### src/rtl/mem_types_pkg.sv
// Shared dcache/memory types: geometry, MOESI encoding, snoop request record and
// the snoop-induced MOESI transition.
package mem_types_pkg;

  localparam int BLOCK_ADDR_SPACE_WIDTH   = 26;
  localparam int DCACHE_NUM_INDEX_BITS    = 6;
  localparam int DCACHE_NUM_TAG_BITS      = BLOCK_ADDR_SPACE_WIDTH - DCACHE_NUM_INDEX_BITS;
  localparam int DCACHE_NUM_WAYS          = 4;
  localparam int DCACHE_LOG_NUM_WAYS      = 2;
  localparam int DCACHE_SNOOP_REQ_Q_DEPTH = 4;

  typedef struct packed {
    logic valid;
    logic exclusive;
    logic dirty;
  } MOESI_state_t;

  localparam MOESI_state_t MOESI_I = 3'b000;
  localparam MOESI_state_t MOESI_S = 3'b100;
  localparam MOESI_state_t MOESI_E = 3'b110;
  localparam MOESI_state_t MOESI_O = 3'b101;
  localparam MOESI_state_t MOESI_M = 3'b111;

  typedef struct packed {
    logic [BLOCK_ADDR_SPACE_WIDTH-1:0] block_addr;
    logic                              exclusive;
  } dcache_snoop_req_t;

  typedef enum logic [1:0] {
    SNOOP_IDLE,
    SNOOP_LOOKUP,
    SNOOP_UPDATE,
    SNOOP_RESPOND
  } snoop_responder_state_t;

  // Shared snoops demote owners/exclusives; invalidating snoops kill any valid line.
  function automatic MOESI_state_t snoop_next_moesi(input MOESI_state_t cur, input logic exclusive);
    MOESI_state_t nxt;
    nxt = MOESI_I;
    if (!exclusive) begin
      case (cur)
        MOESI_M: nxt = MOESI_O;
        MOESI_O: nxt = MOESI_O;
        MOESI_E: nxt = MOESI_S;
        MOESI_S: nxt = MOESI_S;
        default: nxt = MOESI_I;
      endcase
    end
    return nxt;
  endfunction

endpackage

### src/rtl/dcache_snoop_req_q.sv
// Circular FIFO of snoop requests; pointers carry an extra wrap bit so full and
// empty are told apart by the MSB. Pushes while full and pops while empty are ignored.
module dcache_snoop_req_q
  import mem_types_pkg::*;
#(
  parameter int DEPTH = DCACHE_SNOOP_REQ_Q_DEPTH
) (
  input  logic              CLK,
  input  logic              RST,
  input  logic              push,
  input  dcache_snoop_req_t push_data,
  input  logic              pop,
  output dcache_snoop_req_t head,
  output logic              full,
  output logic              empty
);

  localparam int AW = $clog2(DEPTH);

  logic [AW:0]       wr_ptr;
  logic [AW:0]       rd_ptr;
  dcache_snoop_req_t entries [DEPTH];

  always_ff @(posedge CLK) begin
    if (RST) begin
      wr_ptr <= '0;
      rd_ptr <= '0;
    end else begin
      if (push && !full) wr_ptr <= wr_ptr + 1'b1;
      if (pop && !empty) rd_ptr <= rd_ptr + 1'b1;
    end
  end

  always_ff @(posedge CLK) begin
    if (push && !full) entries[wr_ptr[AW-1:0]] <= push_data;
  end

  assign full  = (wr_ptr[AW] != rd_ptr[AW]) && (wr_ptr[AW-1:0] == rd_ptr[AW-1:0]);
  assign empty = (wr_ptr == rd_ptr);
  assign head  = entries[rd_ptr[AW-1:0]];

endmodule

### src/rtl/dcache_snoop_responder.sv
// Serves bus snoops one at a time: queue, tag lookup, optional MOESI write-back, response.
// DCACHE_SNOOP_BYPASS_EN lets a request arriving to an idle, empty responder skip the queue.
module dcache_snoop_responder
  import mem_types_pkg::*;
#(
  parameter int SNOOP_Q_DEPTH = DCACHE_SNOOP_REQ_Q_DEPTH
) (
  input  logic                                                    CLK,
  input  logic                                                    RST,
  input  logic                                                    snoop_req_valid,
  input  logic [BLOCK_ADDR_SPACE_WIDTH-1:0]                       snoop_req_block_addr,
  input  logic                                                    snoop_req_exclusive,
  output logic                                                    snoop_req_ready,
  output logic                                                    tag_read_valid,
  output logic [DCACHE_NUM_INDEX_BITS-1:0]                        tag_read_index,
  input  logic                                                    tag_read_grant,
  input  logic [DCACHE_NUM_WAYS-1:0][DCACHE_NUM_TAG_BITS-1:0]     tag_read_tag_by_way,
  input  MOESI_state_t [DCACHE_NUM_WAYS-1:0]                      tag_read_state_by_way,
  output logic                                                    state_write_valid,
  output logic [DCACHE_NUM_INDEX_BITS-1:0]                        state_write_index,
  output logic [DCACHE_LOG_NUM_WAYS-1:0]                          state_write_way,
  output MOESI_state_t                                            state_write_state,
  output logic                                                    snoop_resp_valid,
  input  logic                                                    snoop_resp_ready,
  output logic                                                    snoop_resp_hit,
  output logic                                                    snoop_resp_supply,
  output logic [DCACHE_LOG_NUM_WAYS-1:0]                          snoop_resp_way,
  output logic [BLOCK_ADDR_SPACE_WIDTH-1:0]                       snoop_resp_block_addr
);

  snoop_responder_state_t state, next_state;

  dcache_snoop_req_t                work, q_head, req_in;
  logic                             q_full, q_empty, q_push, q_pop, bypass_take;
  logic [DCACHE_NUM_TAG_BITS-1:0]   work_tag;
  logic                             lk_hit;
  logic [DCACHE_LOG_NUM_WAYS-1:0]   lk_way;
  MOESI_state_t                     lk_old, lk_new;
  logic                             hit_q, supply_q;
  logic [DCACHE_LOG_NUM_WAYS-1:0]   way_q;
  MOESI_state_t                     new_q;

  assign req_in          = '{block_addr: snoop_req_block_addr, exclusive: snoop_req_exclusive};
  assign snoop_req_ready = !q_full && !RST;
  assign q_pop           = (state == SNOOP_IDLE) && !q_empty;
`ifdef DCACHE_SNOOP_BYPASS_EN
  assign bypass_take     = (state == SNOOP_IDLE) && q_empty && snoop_req_valid;
`else
  assign bypass_take     = 1'b0;
`endif
  assign q_push          = snoop_req_valid && snoop_req_ready && !bypass_take;

  dcache_snoop_req_q #(.DEPTH(SNOOP_Q_DEPTH)) u_req_q (
    .CLK       (CLK),
    .RST       (RST),
    .push      (q_push),
    .push_data (req_in),
    .pop       (q_pop),
    .head      (q_head),
    .full      (q_full),
    .empty     (q_empty)
  );

  assign work_tag = work.block_addr[BLOCK_ADDR_SPACE_WIDTH-1 -: DCACHE_NUM_TAG_BITS];

  // Scan from the top way down so the lowest matching way is the one kept.
  always_comb begin
    lk_hit = 1'b0;
    lk_way = '0;
    for (int w = DCACHE_NUM_WAYS - 1; w >= 0; w--) begin
      if (tag_read_state_by_way[w].valid && (tag_read_tag_by_way[w] == work_tag)) begin
        lk_hit = 1'b1;
        lk_way = DCACHE_LOG_NUM_WAYS'(w);
      end
    end
    lk_old = tag_read_state_by_way[lk_way];
    lk_new = snoop_next_moesi(lk_old, work.exclusive);
  end

  always_ff @(posedge CLK) begin
    if (RST) state <= SNOOP_IDLE;
    else     state <= next_state;
  end

  always_comb begin
    next_state = state;
    case (state)
      SNOOP_IDLE:    if (q_pop || bypass_take) next_state = SNOOP_LOOKUP;
      SNOOP_LOOKUP:  if (tag_read_grant)
                       next_state = (lk_hit && (lk_new != lk_old)) ? SNOOP_UPDATE : SNOOP_RESPOND;
      SNOOP_UPDATE:  next_state = SNOOP_RESPOND;
      SNOOP_RESPOND: if (snoop_resp_ready) next_state = SNOOP_IDLE;
      default:       next_state = SNOOP_IDLE;
    endcase
  end

  always_ff @(posedge CLK) begin
    if (RST) begin
      work     <= '0;
      hit_q    <= 1'b0;
      supply_q <= 1'b0;
      way_q    <= '0;
      new_q    <= MOESI_I;
    end else begin
      if (q_pop)            work <= q_head;
      else if (bypass_take) work <= req_in;
      if ((state == SNOOP_LOOKUP) && tag_read_grant) begin
        hit_q    <= lk_hit;
        supply_q <= lk_hit && lk_old.dirty;
        way_q    <= lk_way;
        new_q    <= lk_new;
      end
    end
  end

  // A reset landing in UPDATE must not let the array write through.
  always_comb begin
    tag_read_valid        = (state == SNOOP_LOOKUP);
    tag_read_index        = work.block_addr[DCACHE_NUM_INDEX_BITS-1:0];
    state_write_valid     = (state == SNOOP_UPDATE) && !RST;
    state_write_index     = work.block_addr[DCACHE_NUM_INDEX_BITS-1:0];
    state_write_way       = way_q;
    state_write_state     = new_q;
    snoop_resp_valid      = (state == SNOOP_RESPOND);
    snoop_resp_hit        = hit_q;
    snoop_resp_supply     = supply_q;
    snoop_resp_way        = way_q;
    snoop_resp_block_addr = work.block_addr;
  end

endmodule
### config.mk
export PLATFORM = ihp-sg13g2
export DESIGN_NAME = dcache_snoop_responder
export DESIGN_NICKNAME = d
export VERILOG_FILES = /design/src/rtl/mem_types_pkg.sv /design/src/rtl/dcache_snoop_req_q.sv /design/src/rtl/dcache_snoop_responder.sv
export SDC_FILE = /design/constraint.sdc
export NUM_CORES = 1
export LEC_CHECK = 0
export BUFFER_PORTS_ARGS = -buffer_cell sg13g2_buf_2
export CAP_MARGIN = 20
export CORE_MARGIN = 20
export CORE_UTILIZATION = 50
export DETAILED_ROUTE_END_ITERATION = 12
export GPL_TIMING_DRIVEN = 0
export HOLD_SLACK_MARGIN = 0.05
export PLACE_DENSITY = 0.75
export SLEW_MARGIN = 20
export SYNTH_ARGS = -nofsm -noshare
export SYNTH_HDL_FRONTEND = slang
export SYNTH_SLANG_ARGS = --single-unit
### constraint.sdc
create_clock -name CLK -period 1.7 [get_ports CLK]
set_input_delay 0.17 -clock CLK [delete_from_list [all_inputs] [get_ports CLK]]
set_output_delay 0.17 -clock CLK [all_outputs]
set_load 0.05 [all_outputs]
==> results by stage, run 1 <==
Global route:
- For this run, the total global-route usage over all layers was measured as 9.38%.
- The pin count of the biggest net entering global routing is 17.
- The first-pass GRT wire length is 45200 um.
- For this run the aggregate overflow at the end of global routing stands at 0.
- The number of global-route vias before repair came to 6282.
- The number of antenna violations at the first check in global routing came to 0.

Place:
- The number of placed instances, taps included, is 1011.
- At the end of routability-driven placement, the weighted congestion stood at 0.493.
- Input and output buffers added on the ports amount to 172.
- Detailed placement finished with a half-perimeter wire length of 24600 um.
- The post-place setup slack is -315 ps.

Timing:
- The worst max-slew margin expressed relative to the limit is 82.4%.
- The post-route worst setup slack is 60.6 ps.
- Setup violations remaining at the end of the flow were counted as 0.
- The total count of hold-check failures in the final report is 0.
- Timing would allow up to 610 MHz.
- The final period demand of the worst path is 1640 ps.
- The final hold slack is 72.8 ps.
- Setup repair after global routing could not meet its margin everywhere.
- The count of pins over their slew limit is 0.
- The number of max-fanout violations in the final report is 1.
- For the pin with the worst max-slew slack, the measured transition is 441 ps.
- The final cycle utilization of the critical path is 96.4%.
- Across the routed clock network, the largest skew measured is 12.3 ps.

Cells and area:
- The net count of the finished layout is 1237.
- After filler insertion, the fill cell instance count of the layout stands at 1198.
- The area growth from synthesis to layout is 37.7%.
- For this run, the share of the core covered by cells in the final layout is 71.6%.
- The share of cells above drive strength 1 is 27.0%.
- The count of placed standard cells in the final layout, fillers left out is 1122.
- The number of inserted diodes is 0.

Detailed routing:
- The final layout contains routed wiring with a total length of 31000 um.
- Detailed routing inserted a total of 5886 vias.
- Dividing the detail-routed via count by the number of cells gives 5.25.
- The starting DRC count in detailed routing is 190.
- The post-route DRC violation count is 0.
- Before antenna repair, the detailed router went through 4 iterations.
- Dividing the detail-routed wire length by the instance count gives 27.6 um.
- Once detail routing completed, the nets flagged for antenna violations numbered 0.

Clock tree:
- Counting along the longest clock path gives a buffer depth of 3.
- CTS built an H-tree with a depth of 5.
- The TritonCTS clock tree is done.
- In this run, CTS created clock tree buffers numbering 49.
- The clock latency reported for the late side of the worst-skew pair is 370 ps.
- The clock-pin slew on the worst setup and hold paths is 30 ps.
- The cell at the root of the clock tree is sg13g2_buf_8.
- The count of clock tree sinks is 149.

Synthesis:
- After synthesis, the largest family of logic cells by area is multiplexers.
- The area share of and/or/nand/nor cells after synthesis is 8.20%.
- The post-synthesis average cell area is 21.5 um2.
- The xor-xnor portion of the synthesized cell area is 9.07%.
- Synthesis produced 662 cells.
- The share of synthesized area spent on multiplexers is 21.2%.
- The number of unique standard cell types used by synthesis is 30.
- The area fraction in compound gates after synthesis is 3.62%.
- The synthesized design contains 149 register bits.
- The sequential cell area fraction in the yosys report is 51.2%.
- The Yosys warning count is 1.
- The synthesized cell area is 14200 um2.

Setup path:
- The worst setup path is captured at a flop.
- The highest-delay cell along the critical path is sg13g2_nor4_2.
- Setup slack on the worst reg-to-reg path comes out at 60 ps.
- The critical path crosses 10 cells after its start point.
- STA puts the critical path data required time at 1940 ps.
- The class of the most critical setup path is reg2reg.
- In this design, the stage delay of the slowest critical-path cell is 200 ps.
- By instance count, the cell type seen most on the critical path is sg13g2_buf_4.
- STA puts the critical path data arrival time at 1880 ps.
- The endpoint identified for the worst register-to-register timing path is snoop_resp_way[1].
- The length in cells of the worst reg-to-reg path is 10.
- In this run the worst setup path terminates at snoop_resp_way[1].
- The total buffers and inverters traversed by the critical path is 3.
- The startpoint identified for the worst register-to-register timing path is snoop_resp_block_addr[8].
- In this design, the largest share of critical-path delay is due to simple AND/OR/NAND/NOR gates.
- The launching instance or port of the critical path is snoop_resp_block_addr[8].
- The worst setup path is launched from a flop.
- The largest fanout on the critical path is 5.
- The signal on the critical path passes through buf_4 -> xnor2_1 -> nand3_1 -> nor4_2 -> nand4_1 -> buf_4 -> a221oi_1 -> buf_2 -> mux2_1 -> nor2b_2.

Flow run:
- Max-cap violations in this run came to 0.

Power:
- The leakage component of the power is 0.650 uW.
- The worst vdd rail ir drop is 0.00586 V.
- The power per standard cell area is 696 nW/um2.

Floorplan:
- The core region area is 27400 um2.
- During I/O placement, the number of pins put on the boundary was 175.
- The overall die width is 209 um.
- In this run the vertical extent of the chip is 209 um.
- The overall die area is 43600 um2.
- The inserted tap cell count is 0.
- The initial core utilization is 52.0%.
- The number of placement rows is 43.

Outcome:
- The flow ran to the end, but the final reports show violations.
- The checks that failed: fanout limit.

Worst hold path:
- The class of the most critical hold timing path is in2reg.
==> where the power goes <==
part	total (uW)	internal, uW	switching (uW)
clock	4020	2810	1210
combinational	3520	1740	1780
sequential	6110	5830	284
total	13700	10400	3280
==> sequential cells by signal (all words and copies together), names as in the netlist <==
signal	cells
snoop_resp_supply	1
snoop_resp_way	2
state_write_state	2
u_req_q.entries	108
work	1
snoop_resp_hit	1
u_req_q.rd_ptr	3
state	2
snoop_resp_block_addr	26
u_req_q.wr_ptr	3
==> cells in the final DEF (no fill, tap or decap), types with 5 or more instances in the layout <==
master / Yosys / final
sg13g2_mux4_1: 27 / 27
sg13g2_nand4_1: 16 / 16
sg13g2_buf_16: 0 / 16
sg13g2_o21ai_1: 11 / 11
sg13g2_buf_8: 8 / 54
sg13g2_dfrbpq_1: 149 / 135
sg13g2_mux2_1: 110 / 110
sg13g2_inv_1: 3 / 14
sg13g2_nor4_2: 3 / 5
sg13g2_dfrbpq_2: 0 / 14
sg13g2_xor2_1: 24 / 24
sg13g2_and2_1: 5 / 5
sg13g2_a21oi_1: 34 / 33
sg13g2_buf_2: 19 / 193
sg13g2_buf_1: 62 / 94
sg13g2_a21o_1: 5 / 5
sg13g2_buf_4: 7 / 12
sg13g2_xnor2_1: 65 / 65
sg13g2_nor2_1: 13 / 12
sg13g2_nor2b_1: 7 / 6
sg13g2_tiehi: 1 / 149
sg13g2_nand2_1: 65 / 64
sg13g2_nand3_1: 7 / 7
sg13g2_dlygate4sd3_1: 0 / 28
==> worst min-delay path, stage by stage <==
cell and delay [ps]:
sg13g2_buf_2 70, sg13g2_nand2_2 50, sg13g2_xor2_1 80, sg13g2_nor2_1 30
==> area by class of cell <==
type	instances	area, um2	area share [%]
Buffer	96	1030	5.24
Clock buffer	49	1500	7.67
Clock inverter	11	59.9	0.305
Inverter	3	16.3	0.0833
Multi-Input combinational cell	412	6050	30.9
Sequential cell	149	7320	37.4
Tie cell	150	1090	5.55
Timing Repair Buffer	252	2530	12.9
==> repair_timing <==
action | CTS | global route
hold buffers | 28 | 0
setup buffers | 3 | 20
endpoints found under the hold margin | 109 | 0
endpoints found under the setup margin | 84 | 81
gates resized for setup | 21 | 47
pin swaps | 3 | 27
==> stage by stage <==
step | setup TNS, ps | total power, uW | area [um2]
CTS | 0 | 13500 | 19200
finish | 0 | 13700 | 19600
floorplan | 0 | 8460 | 15300
detailed placement | -14180 | 9400 | 17100
global route | -276 | 14200 | 19600
global placement | -187 | 9290 | 16900
==> routing by layer <==
metal   track usage, %  vias up  routed length (um)
Metal4           0.267        4                 552
Metal3            15.9       92               14900
Metal1               -     3171                   -
Metal5               0        -                  17
Metal2            22.0     2619               15500
==> cells by family (layout without fill, tap and decap cells) <==
family,count (synthesis),after routing
DFF,149,149
muxes,137,137
and+or+nand+nor,133,133
buffers and inverters,99,411
xor gates and xnor gates,89,89
AOI/OAI and AO/OA,53,53
other,2,150
==> synthesized netlist by cell type <==
library cell | instances | area share, %
sg13g2_a21o_1 | 5 | 0.45
sg13g2_a21oi_1 | 34 | 2.2
sg13g2_a21oi_2 | 2 | 0.20
sg13g2_a221oi_1 | 1 | 0.10
sg13g2_and2_1 | 5 | 0.32
sg13g2_and3_1 | 1 | 0.089
sg13g2_and4_1 | 3 | 0.31
sg13g2_buf_1 | 62 | 3.2
sg13g2_buf_2 | 19 | 1.2
sg13g2_buf_4 | 7 | 0.71
sg13g2_buf_8 | 8 | 1.3
sg13g2_dfrbpq_1 | 149 | 51
sg13g2_inv_1 | 3 | 0.11
sg13g2_mux2_1 | 110 | 14
sg13g2_mux4_1 | 27 | 7.2
sg13g2_nand2_1 | 65 | 3.3
sg13g2_nand3_1 | 7 | 0.45
sg13g2_nand4_1 | 16 | 1.2
sg13g2_nor2_1 | 13 | 0.66
sg13g2_nor2b_1 | 7 | 0.45
sg13g2_nor2b_2 | 1 | 0.089
sg13g2_nor3_1 | 6 | 0.38
sg13g2_nor4_1 | 5 | 0.38
sg13g2_nor4_2 | 3 | 0.46
sg13g2_o21ai_1 | 11 | 0.70
sg13g2_or3_1 | 1 | 0.089
sg13g2_tiehi | 1 | 0.051
sg13g2_tielo | 1 | 0.051
sg13g2_xnor2_1 | 65 | 6.6
sg13g2_xor2_1 | 24 | 2.4
==> how the worst min path moves through the flow <==
| stage | endpoint | from | slack [ps] | cells after the start |
|---|---|---|---|---|
| final | u_req_q.wr_ptr[0] | snoop_req_valid | 70 | 4 |
| after global routing | state[1] | snoop_resp_ready | 70 | 3 |
| after CTS | state_write_state[2] | tag_read_grant | 60 | 4 |
| after detailed placement | u_req_q.entries[0][8] | u_req_q.entries[0][8] | 310 | 1 |
| after global placement | u_req_q.entries[0][18] | u_req_q.entries[0][18] | 310 | 1 |
| after floorplan | work[0] | work[0] | 280 | 2 |
Note: power is estimated with default switching activity, not from simulation.
==> run 2, diff against run 1 <==
- BUFFER_PORTS_ARGS: -buffer_cell sg13g2_buf_2 -> -buffer_cell sg13g2_buf_1
==> results by stage, run 2 (synthesis gave the netlist of run 1 again) <==
Power:
- Cell internal power was estimated by the tool at 10200 uW.
- The worst-case IR drop observed on VDD is 0.0245 V.
- The clock share of power is 29.8%.
- The proportion of power drawn by flip-flops and latches is 45.2%.
- Summed over all cells, the static leakage comes to 0.662 uW.
- The analysis attributes to net switching a power of 3290 uW.
- The power per standard cell area is 704 nW/um2.
- The total chip power is 13500 uW.
- Net switching is 24.3% of the power.
- Combinational logic burns 25.0% of the power.

Floorplan:
- The number of placement rows is 43.
- In this run the horizontal extent of the chip is 209 um.
- The overall die area is 43600 um2.
- The overall die height is 209 um.
- The core region is 27400 um2.
- The initial core utilization is 52.0%.
- The top-level I/O count is 175.
- The inserted tap cell count is 0.

Timing:
- The transition time at the pin with the least slew margin is 455 ps.
- The total count of hold-check failures in the final report is 0.
- Static timing analysis puts the maximum clock frequency at 592 MHz.
- The number of max-fanout violations in the final report is 1.
- The worst path meets setup with 11.9 ps of slack.
- The worst max-slew margin expressed relative to the limit is 81.9%.
- Across the routed clock network, the largest skew measured is 5.45 ps.
- Setup repair after global routing could not meet its margin everywhere.
- The number of failing setup endpoints in the final timing report is 0.
- The final critical path takes up 99.3% of the cycle.
- The final hold slack is 86.1 ps.
- Counting I/O delays and the setup requirement, the final critical path takes 1690 ps.
- The count of pins over their slew limit is 0.

Cells and area:
- Fill cells in the final layout number 1193.
- The count of placed standard cells in the final layout, fillers left out is 1115.
- The utilization of the core after routing is 70.2%.
- The register with the most flip-flops in the layout has 108 of them.
- Summing all flip-flop and latch instances after layout gives 7310 um2.
- The footprint of the multi-input gates is 6050 um2.
- The layout net count is 1230.
- The number of inserted diodes is 0.
- Of the cells placed in the final design, the portion with a size suffix greater than 1 is 11.3%.
- In the layout the commonest cells are sg13g2_buf_1, sg13g2_tiehi, sg13g2_dfrbpq_1.
- The commonest non-fill, non-tap cell in the layout is sg13g2_buf_1.
- Compared with the post-synthesis result, the final layout area differs by 35.0%.

Global route:
- The pin count of the biggest net entering global routing is 17.
- The first-pass GRT wire length is 45000 um.
- The number of global-route vias before repair is 6279.
- After global routing the overflow that remains totals 0.
- Global routing used 22.2% of the available Metal2 tracks.
- For this run, global-route usage on Metal3 was measured as 15.8%.
- The number of antenna violations at the first check in global routing came to 0.
- The global router's overall resource usage is 9.36%.
- The Metal4 track demand over resource in global routing is 0.0309%.
- The peak-usage layer in the global routing report is Metal2.

Detailed routing:
- The routed wire length is 31100 um.
- The post-route DRC violation count is 0.
- The final routed wire length divided by cell count is 27.9 um.
- The final route contains 5950 vias.
- Detailed routing placed a total of 760 um of wire on Metal4.
- The per-cell via count in the routed design is 5.34.
- In this run the remaining antenna-violating nets after routing total 0.
- After detailed routing, the wire length on Metal2 is 15500 um.
- The count of TritonRoute iterations in the first routing pass is 4.
- The starting DRC count in detailed routing is 214.
- The detailed-routed wire length on Metal3 is 14900 um.

Outcome:
- The run finished, with violations left.
- The checks that failed: fanout limit.

Clock tree:
- TritonCTS created 49 clock buffers.
- The cell at the root of the clock tree is sg13g2_buf_8.
- The clock passes through at most 3 buffers.
- The TritonCTS clock tree is done.
- The clock-pin slew on the worst setup and hold paths is 30 ps.
- Clock tree synthesis found a total of 149 sinks.
- The level count of the clock H-tree is 5.
- The clock latency reported for the late side of the worst-skew pair is 370 ps.

Setup path:
- Walking the worst path, the cells encountered are buf_8 -> xnor2_1 -> nand4_1 -> nor4_2 -> nand4_1 -> a221oi_1 -> buf_2 -> o21ai_1 -> nor2b_2 -> a21oi_2.
- The largest single stage delay on the critical path is 230 ps.
- The highest-delay cell along the critical path is sg13g2_dfrbpq_1.
- The worst setup path is launched from a flop.
- Data arrives at the worst endpoint at 1930 ps.
- The required time at the endpoint of the critical path is 1940 ps.
- The largest fanout on the critical path is 5.
- The worst setup path is captured at a flop.
- The class of the most critical setup path is reg2reg.
- By instance count, the cell type seen most on the critical path is sg13g2_nand4_1.

Flow run:
- The tool flagged a number of max-cap violations equal to 0.

Place:
- Including well taps, the total number of placed cells is 1011.
- The half-perimeter wire length after placement is 24100 um.
- The count of buffers from port buffering is 172.
- The routability congestion estimate is 0.495.
- The post-place setup slack is -337 ps.

Worst hold path:
- In this run the worst hold path is classified as in2reg.
## run 2: changes by cell type in the layout (fill, tap and decap cells not counted)
cell	previous run	this run
sg13g2_nor2_1	12	13
sg13g2_dfrbpq_1	135	142
sg13g2_buf_2	193	24
sg13g2_buf_1	94	256
sg13g2_dfrbpq_2	14	7
sg13g2_nor2_2	1	0
## run 2: power by group through the flow
stage / Combinational [uW] / Clock (uW) / Sequential, uW
detailed placement: 3180 / 0 / 6130
CTS: 3260 / 4050 / 6090
finish: 3380 / 4040 / 6120
global placement: 3080 / 0 / 6110
global route: 3630 / 4230 / 6180
floorplan: 2430 / 0 / 6030
## run 2: worst max-delay path, delay by kind of cell, from the launching register on
family          cells  cell delay, ps
xor+xnor            1              90
simple gates        4             680
flops               1             230
compound gates      3             330
buf+inv             2             240
## run 2: through the flow
stage	TNS, ps	area [um2]
global placement	-161	16600
global route	-155	19200
detailed placement	-13700	16800
CTS	0	18900
floorplan	0	15300
finish	0	19200
## run 2: worst paths after layout
| path | slack, ps | start | depth (start not counted) | end |
|---|---|---|---|---|
| worst min-delay path | 90 | snoop_req_valid | 4 | u_req_q.wr_ptr[0] |
| worst min register to register | 310 | u_req_q.entries[0][4] | 1 | u_req_q.entries[0][4] |
| worst max-delay path | 10 | snoop_resp_block_addr[24] | 10 | state[0] |
| worst max register to register | 10 | snoop_resp_block_addr[24] | 10 | state[0] |
## run 2: final cells by class
| class | count | share of cell area [%] |
|---|---|---|
| flip-flops and latches | 149 | 38.0 |
| multi-input cells | 412 | 31.5 |
| repair buffers | 246 | 11.3 |
| clock buffers | 49 | 7.82 |
| tie cells | 150 | 5.66 |
| plain buffers | 95 | 5.30 |
| clock inverters | 11 | 0.311 |
| inverters | 3 | 0.0849 |
## run 2: routing by layer
layer   share of wire [%]  vias to the layer above
Metal3                 48                       86
Metal2                 50                     2703
Metal4                2.4                        0
Metal5                  0                        -
Metal1                  -                     3161
## run 2: what timing repair did
item                       in CTS  in global routing
pin swaps                       2                 19
resized for setup              23                 43
hold buffers                   28                  0
hold endpoints to repair      100                  0
setup buffers                   2                 15
setup endpoints to repair      86                 90
==> run 3, diff against run 2 <==
- clock period: 1.7 -> 2.1 ns (I/O delays scaled with it)
==> results by stage, run 3 (synthesis gave the netlist of run 1 again) <==
Outcome:
- The run finished, with violations left.
- The checks that failed: fanout limit.

Setup path:
- Walking the worst path, the cells encountered are buf_1 -> xor2_1 -> nor2_1 -> a21oi_1 -> nand3_1 -> nor2_1 -> buf_2 -> buf_1 -> buf_2 -> buf_2 -> mux2_1.
- Among the stages of the critical path, the cell type that occurs most often is sg13g2_buf_2.
- The largest fanout on the critical path is 8.
- The slowest stage of the critical path belongs to the cell sg13g2_buf_1.
- The worst setup path is captured at a flop.
- The critical path arrival is 2120 ps.
- The required time at the endpoint of the critical path is 2340 ps.
- The critical path launch point type is a flop.
- The largest single stage delay on the critical path is 210 ps.
- The setup path with the least slack is of type reg2reg.

Floorplan:
- The inserted tap cell count is 0.
- The top-level I/O count is 175.
- The initial utilization of the core area, before any placement, comes to 52.0%.
- Measured along the y axis, the die boundary spans 209 um.
- The core region area is 27400 um2.
- The overall die width is 209 um.
- The floorplan step defined a die boundary enclosing 43600 um2.
- The number of placement rows is 43.

Global route:
- For this run, the total global-route usage over all layers was measured as 9.24%.
- The number of antenna violations at the first check in global routing is 0.
- Entering global routing, the biggest net connects 17 pins.
- The number of global-route vias before repair was 6131.
- The first-pass GRT wire length is 44600 um.
- The total global routing overflow is 0.

Detailed routing:
- After detailed routing, the average wire length per cell comes to 28.2 um.
- In the detailed route, the total length drawn on Metal4 is 375 um.
- The first routing iteration left 230 violations.
- The residual antenna-violating net count after detailed routing is 0.
- The routed via count is 5752.
- Wire segments on Metal3 add up to 14800 um in the final route.
- Before antenna repair, the detailed router went through 4 iterations.
- For this block, the routed nets add up to 30300 um of wire.
- The per-cell via count in the routed design is 5.36.
- In the final routing, the length of wire on Metal2 measures 15100 um.
- The post-route DRC violation count is 0.

Cells and area:
- The layout net count is 1188.
- 0 antenna diodes ended up in the layout.
- The commonest non-fill, non-tap cell in the layout is sg13g2_buf_1.
- In the final layout, the share of cells above drive strength 1 is 8.95%.
- The area growth from synthesis to layout is 29.1%.
- Leaving out fill and tap cells, the most frequent cells in the layout are sg13g2_buf_1, sg13g2_dfrbpq_1, sg13g2_tiehi.
- The number of flip-flops in the largest register is 108.

Timing:
- After layout, the worst path uses 89.5% of the clock period.
- Between clock sinks in the finished design, the worst skew comes to 11.2 ps.
- The total count of hold-check failures in the final report is 0.
- The transition time at the pin with the least slew margin is 462 ps.
- Setup total negative slack on the finished layout was measured at 0 ps.
- Setup repair after global routing left no endpoint under its margin.
- Subtracting the final worst setup slack from the clock period gives 1880 ps.
- The count of pins over their slew limit is 0.
- Across all hold checks on the routed design, the worst slack comes to 69.1 ps.
- Setup violations remaining at the end of the flow were counted as 0.
- The worst max-slew margin expressed relative to the limit is 81.6%.
- For this run, the top clock speed supported by timing is 532 MHz.
- The number of max-fanout violations in the final report is 1.

Place:
- Port buffering added 172 buffers.
- Routability-driven placement finished with a final weighted congestion of 0.479.
- Detailed placement finished with a half-perimeter wire length of 24100 um.

Power:
- The worst vdd rail ir drop is 0.00998 V.
- The power per standard cell area is 586 nW/um2.
- The total chip power is 10800 uW.
- Summed over all cells, the static leakage comes to 0.690 uW.

Clock tree:
- The cell at the root of the clock tree is sg13g2_buf_8.
- TritonCTS created 49 clock buffers.
- Once the clock tree was built, the setup fixing pass inserted 0 buffers.
- The longest clock path from root to sink contains 3 buffers.
- The clock latency reported for the late side of the worst-skew pair is 370 ps.
- TritonCTS built the clock tree.
- The H-tree was split into 5 levels.
- Clock-pin slew was measured on the worst setup and hold paths at 30 ps.
- The tree built by TritonCTS fans out to 149 sinks.

Flow run:
- The max-capacitance violation count is 0.

Worst hold path:
- The class of the most critical hold timing path is in2reg.
==> run 3: changes by cell type in the layout (fill, tap and decap cells not counted), moves of 2 or more <==
| cell | delta |
|---|---|
| sg13g2_dlygate4sd3_1 | -26 |
| sg13g2_buf_2 | +2 |
| sg13g2_nor3_2 | -2 |
| sg13g2_buf_4 | -5 |
| sg13g2_nor4_2 | -2 |
| sg13g2_buf_8 | -13 |
| sg13g2_dfrbpq_1 | +7 |
| sg13g2_dfrbpq_2 | -7 |
| sg13g2_nor4_1 | +2 |
| sg13g2_nor3_1 | +2 |
==> run 3: what timing repair did <==
item / in CTS / in global routing
hold buffers: 1 / 1
setup endpoints to repair: 0 / 48
resized for setup: 0 / 7
endpoints found under the hold margin: 1 / 1
==> run 3: metrics by stage <==
step | utilization [%] | area [um2] | setup slack (ps) | instances
2_1_floorplan | - | 15300 | 378 | 810
3_3_place_gp | 60.5 | 16600 | 325 | 982
3_5_place_dp | 61.3 | 16800 | 49.3 | 1011
4_1_cts | 67.0 | 18400 | 32.9 | 1072
5_1_grt | 67.1 | 18400 | 54.2 | 1073
6_report | 67.1 | 18400 | 220 | 1073
==> run 3: path summary, 6_finish.rpt <==
kind	start	endpoint	slack, ps	cells after the start
worst max-delay path	u_req_q.rd_ptr[0]	u_req_q.entries[1][15]	220	11
worst min-delay path	snoop_req_block_addr[20]	u_req_q.entries[1][21]	70	2
worst max register to register	u_req_q.rd_ptr[0]	u_req_q.entries[1][15]	220	11
worst min register to register	u_req_q.entries[3][4]	u_req_q.entries[3][4]	310	1
==> run 3: layout make-up <==
type,instances,area (um2)
fill,1275,9000
sequential,149,7300
multi-input combinational,412,6000
clock buffer,49,1500
timing repair buffer,203,1500
tie,150,1090
buffer,96,913
clock inverter,11,59.9
inverter,3,16.3
==> run 3: layer usage <==
layer   global-route usage (%)  part of all wire (%)  vias up
Metal1                       -                     -     3060
Metal2                    21.8                    50     2613
Metal3                    15.7                    49       79
Metal4                       0                   1.2        0
Metal5                       0                     0        -
==> run 3: worst max-delay path: cells and delay by family (launching register included) <==
family / cells / cell delay (ps)
compound gates: 1 / 150
flops: 1 / 170
simple gates: 3 / 300
xor+xnor: 1 / 150
buf+inv: 5 / 780
mux: 1 / 200
==> run 3: where the power goes <==
part / internal (uW) / switching [uW]
Sequential: 4700 / 228
Combinational: 1180 / 1410
Clock: 2270 / 979
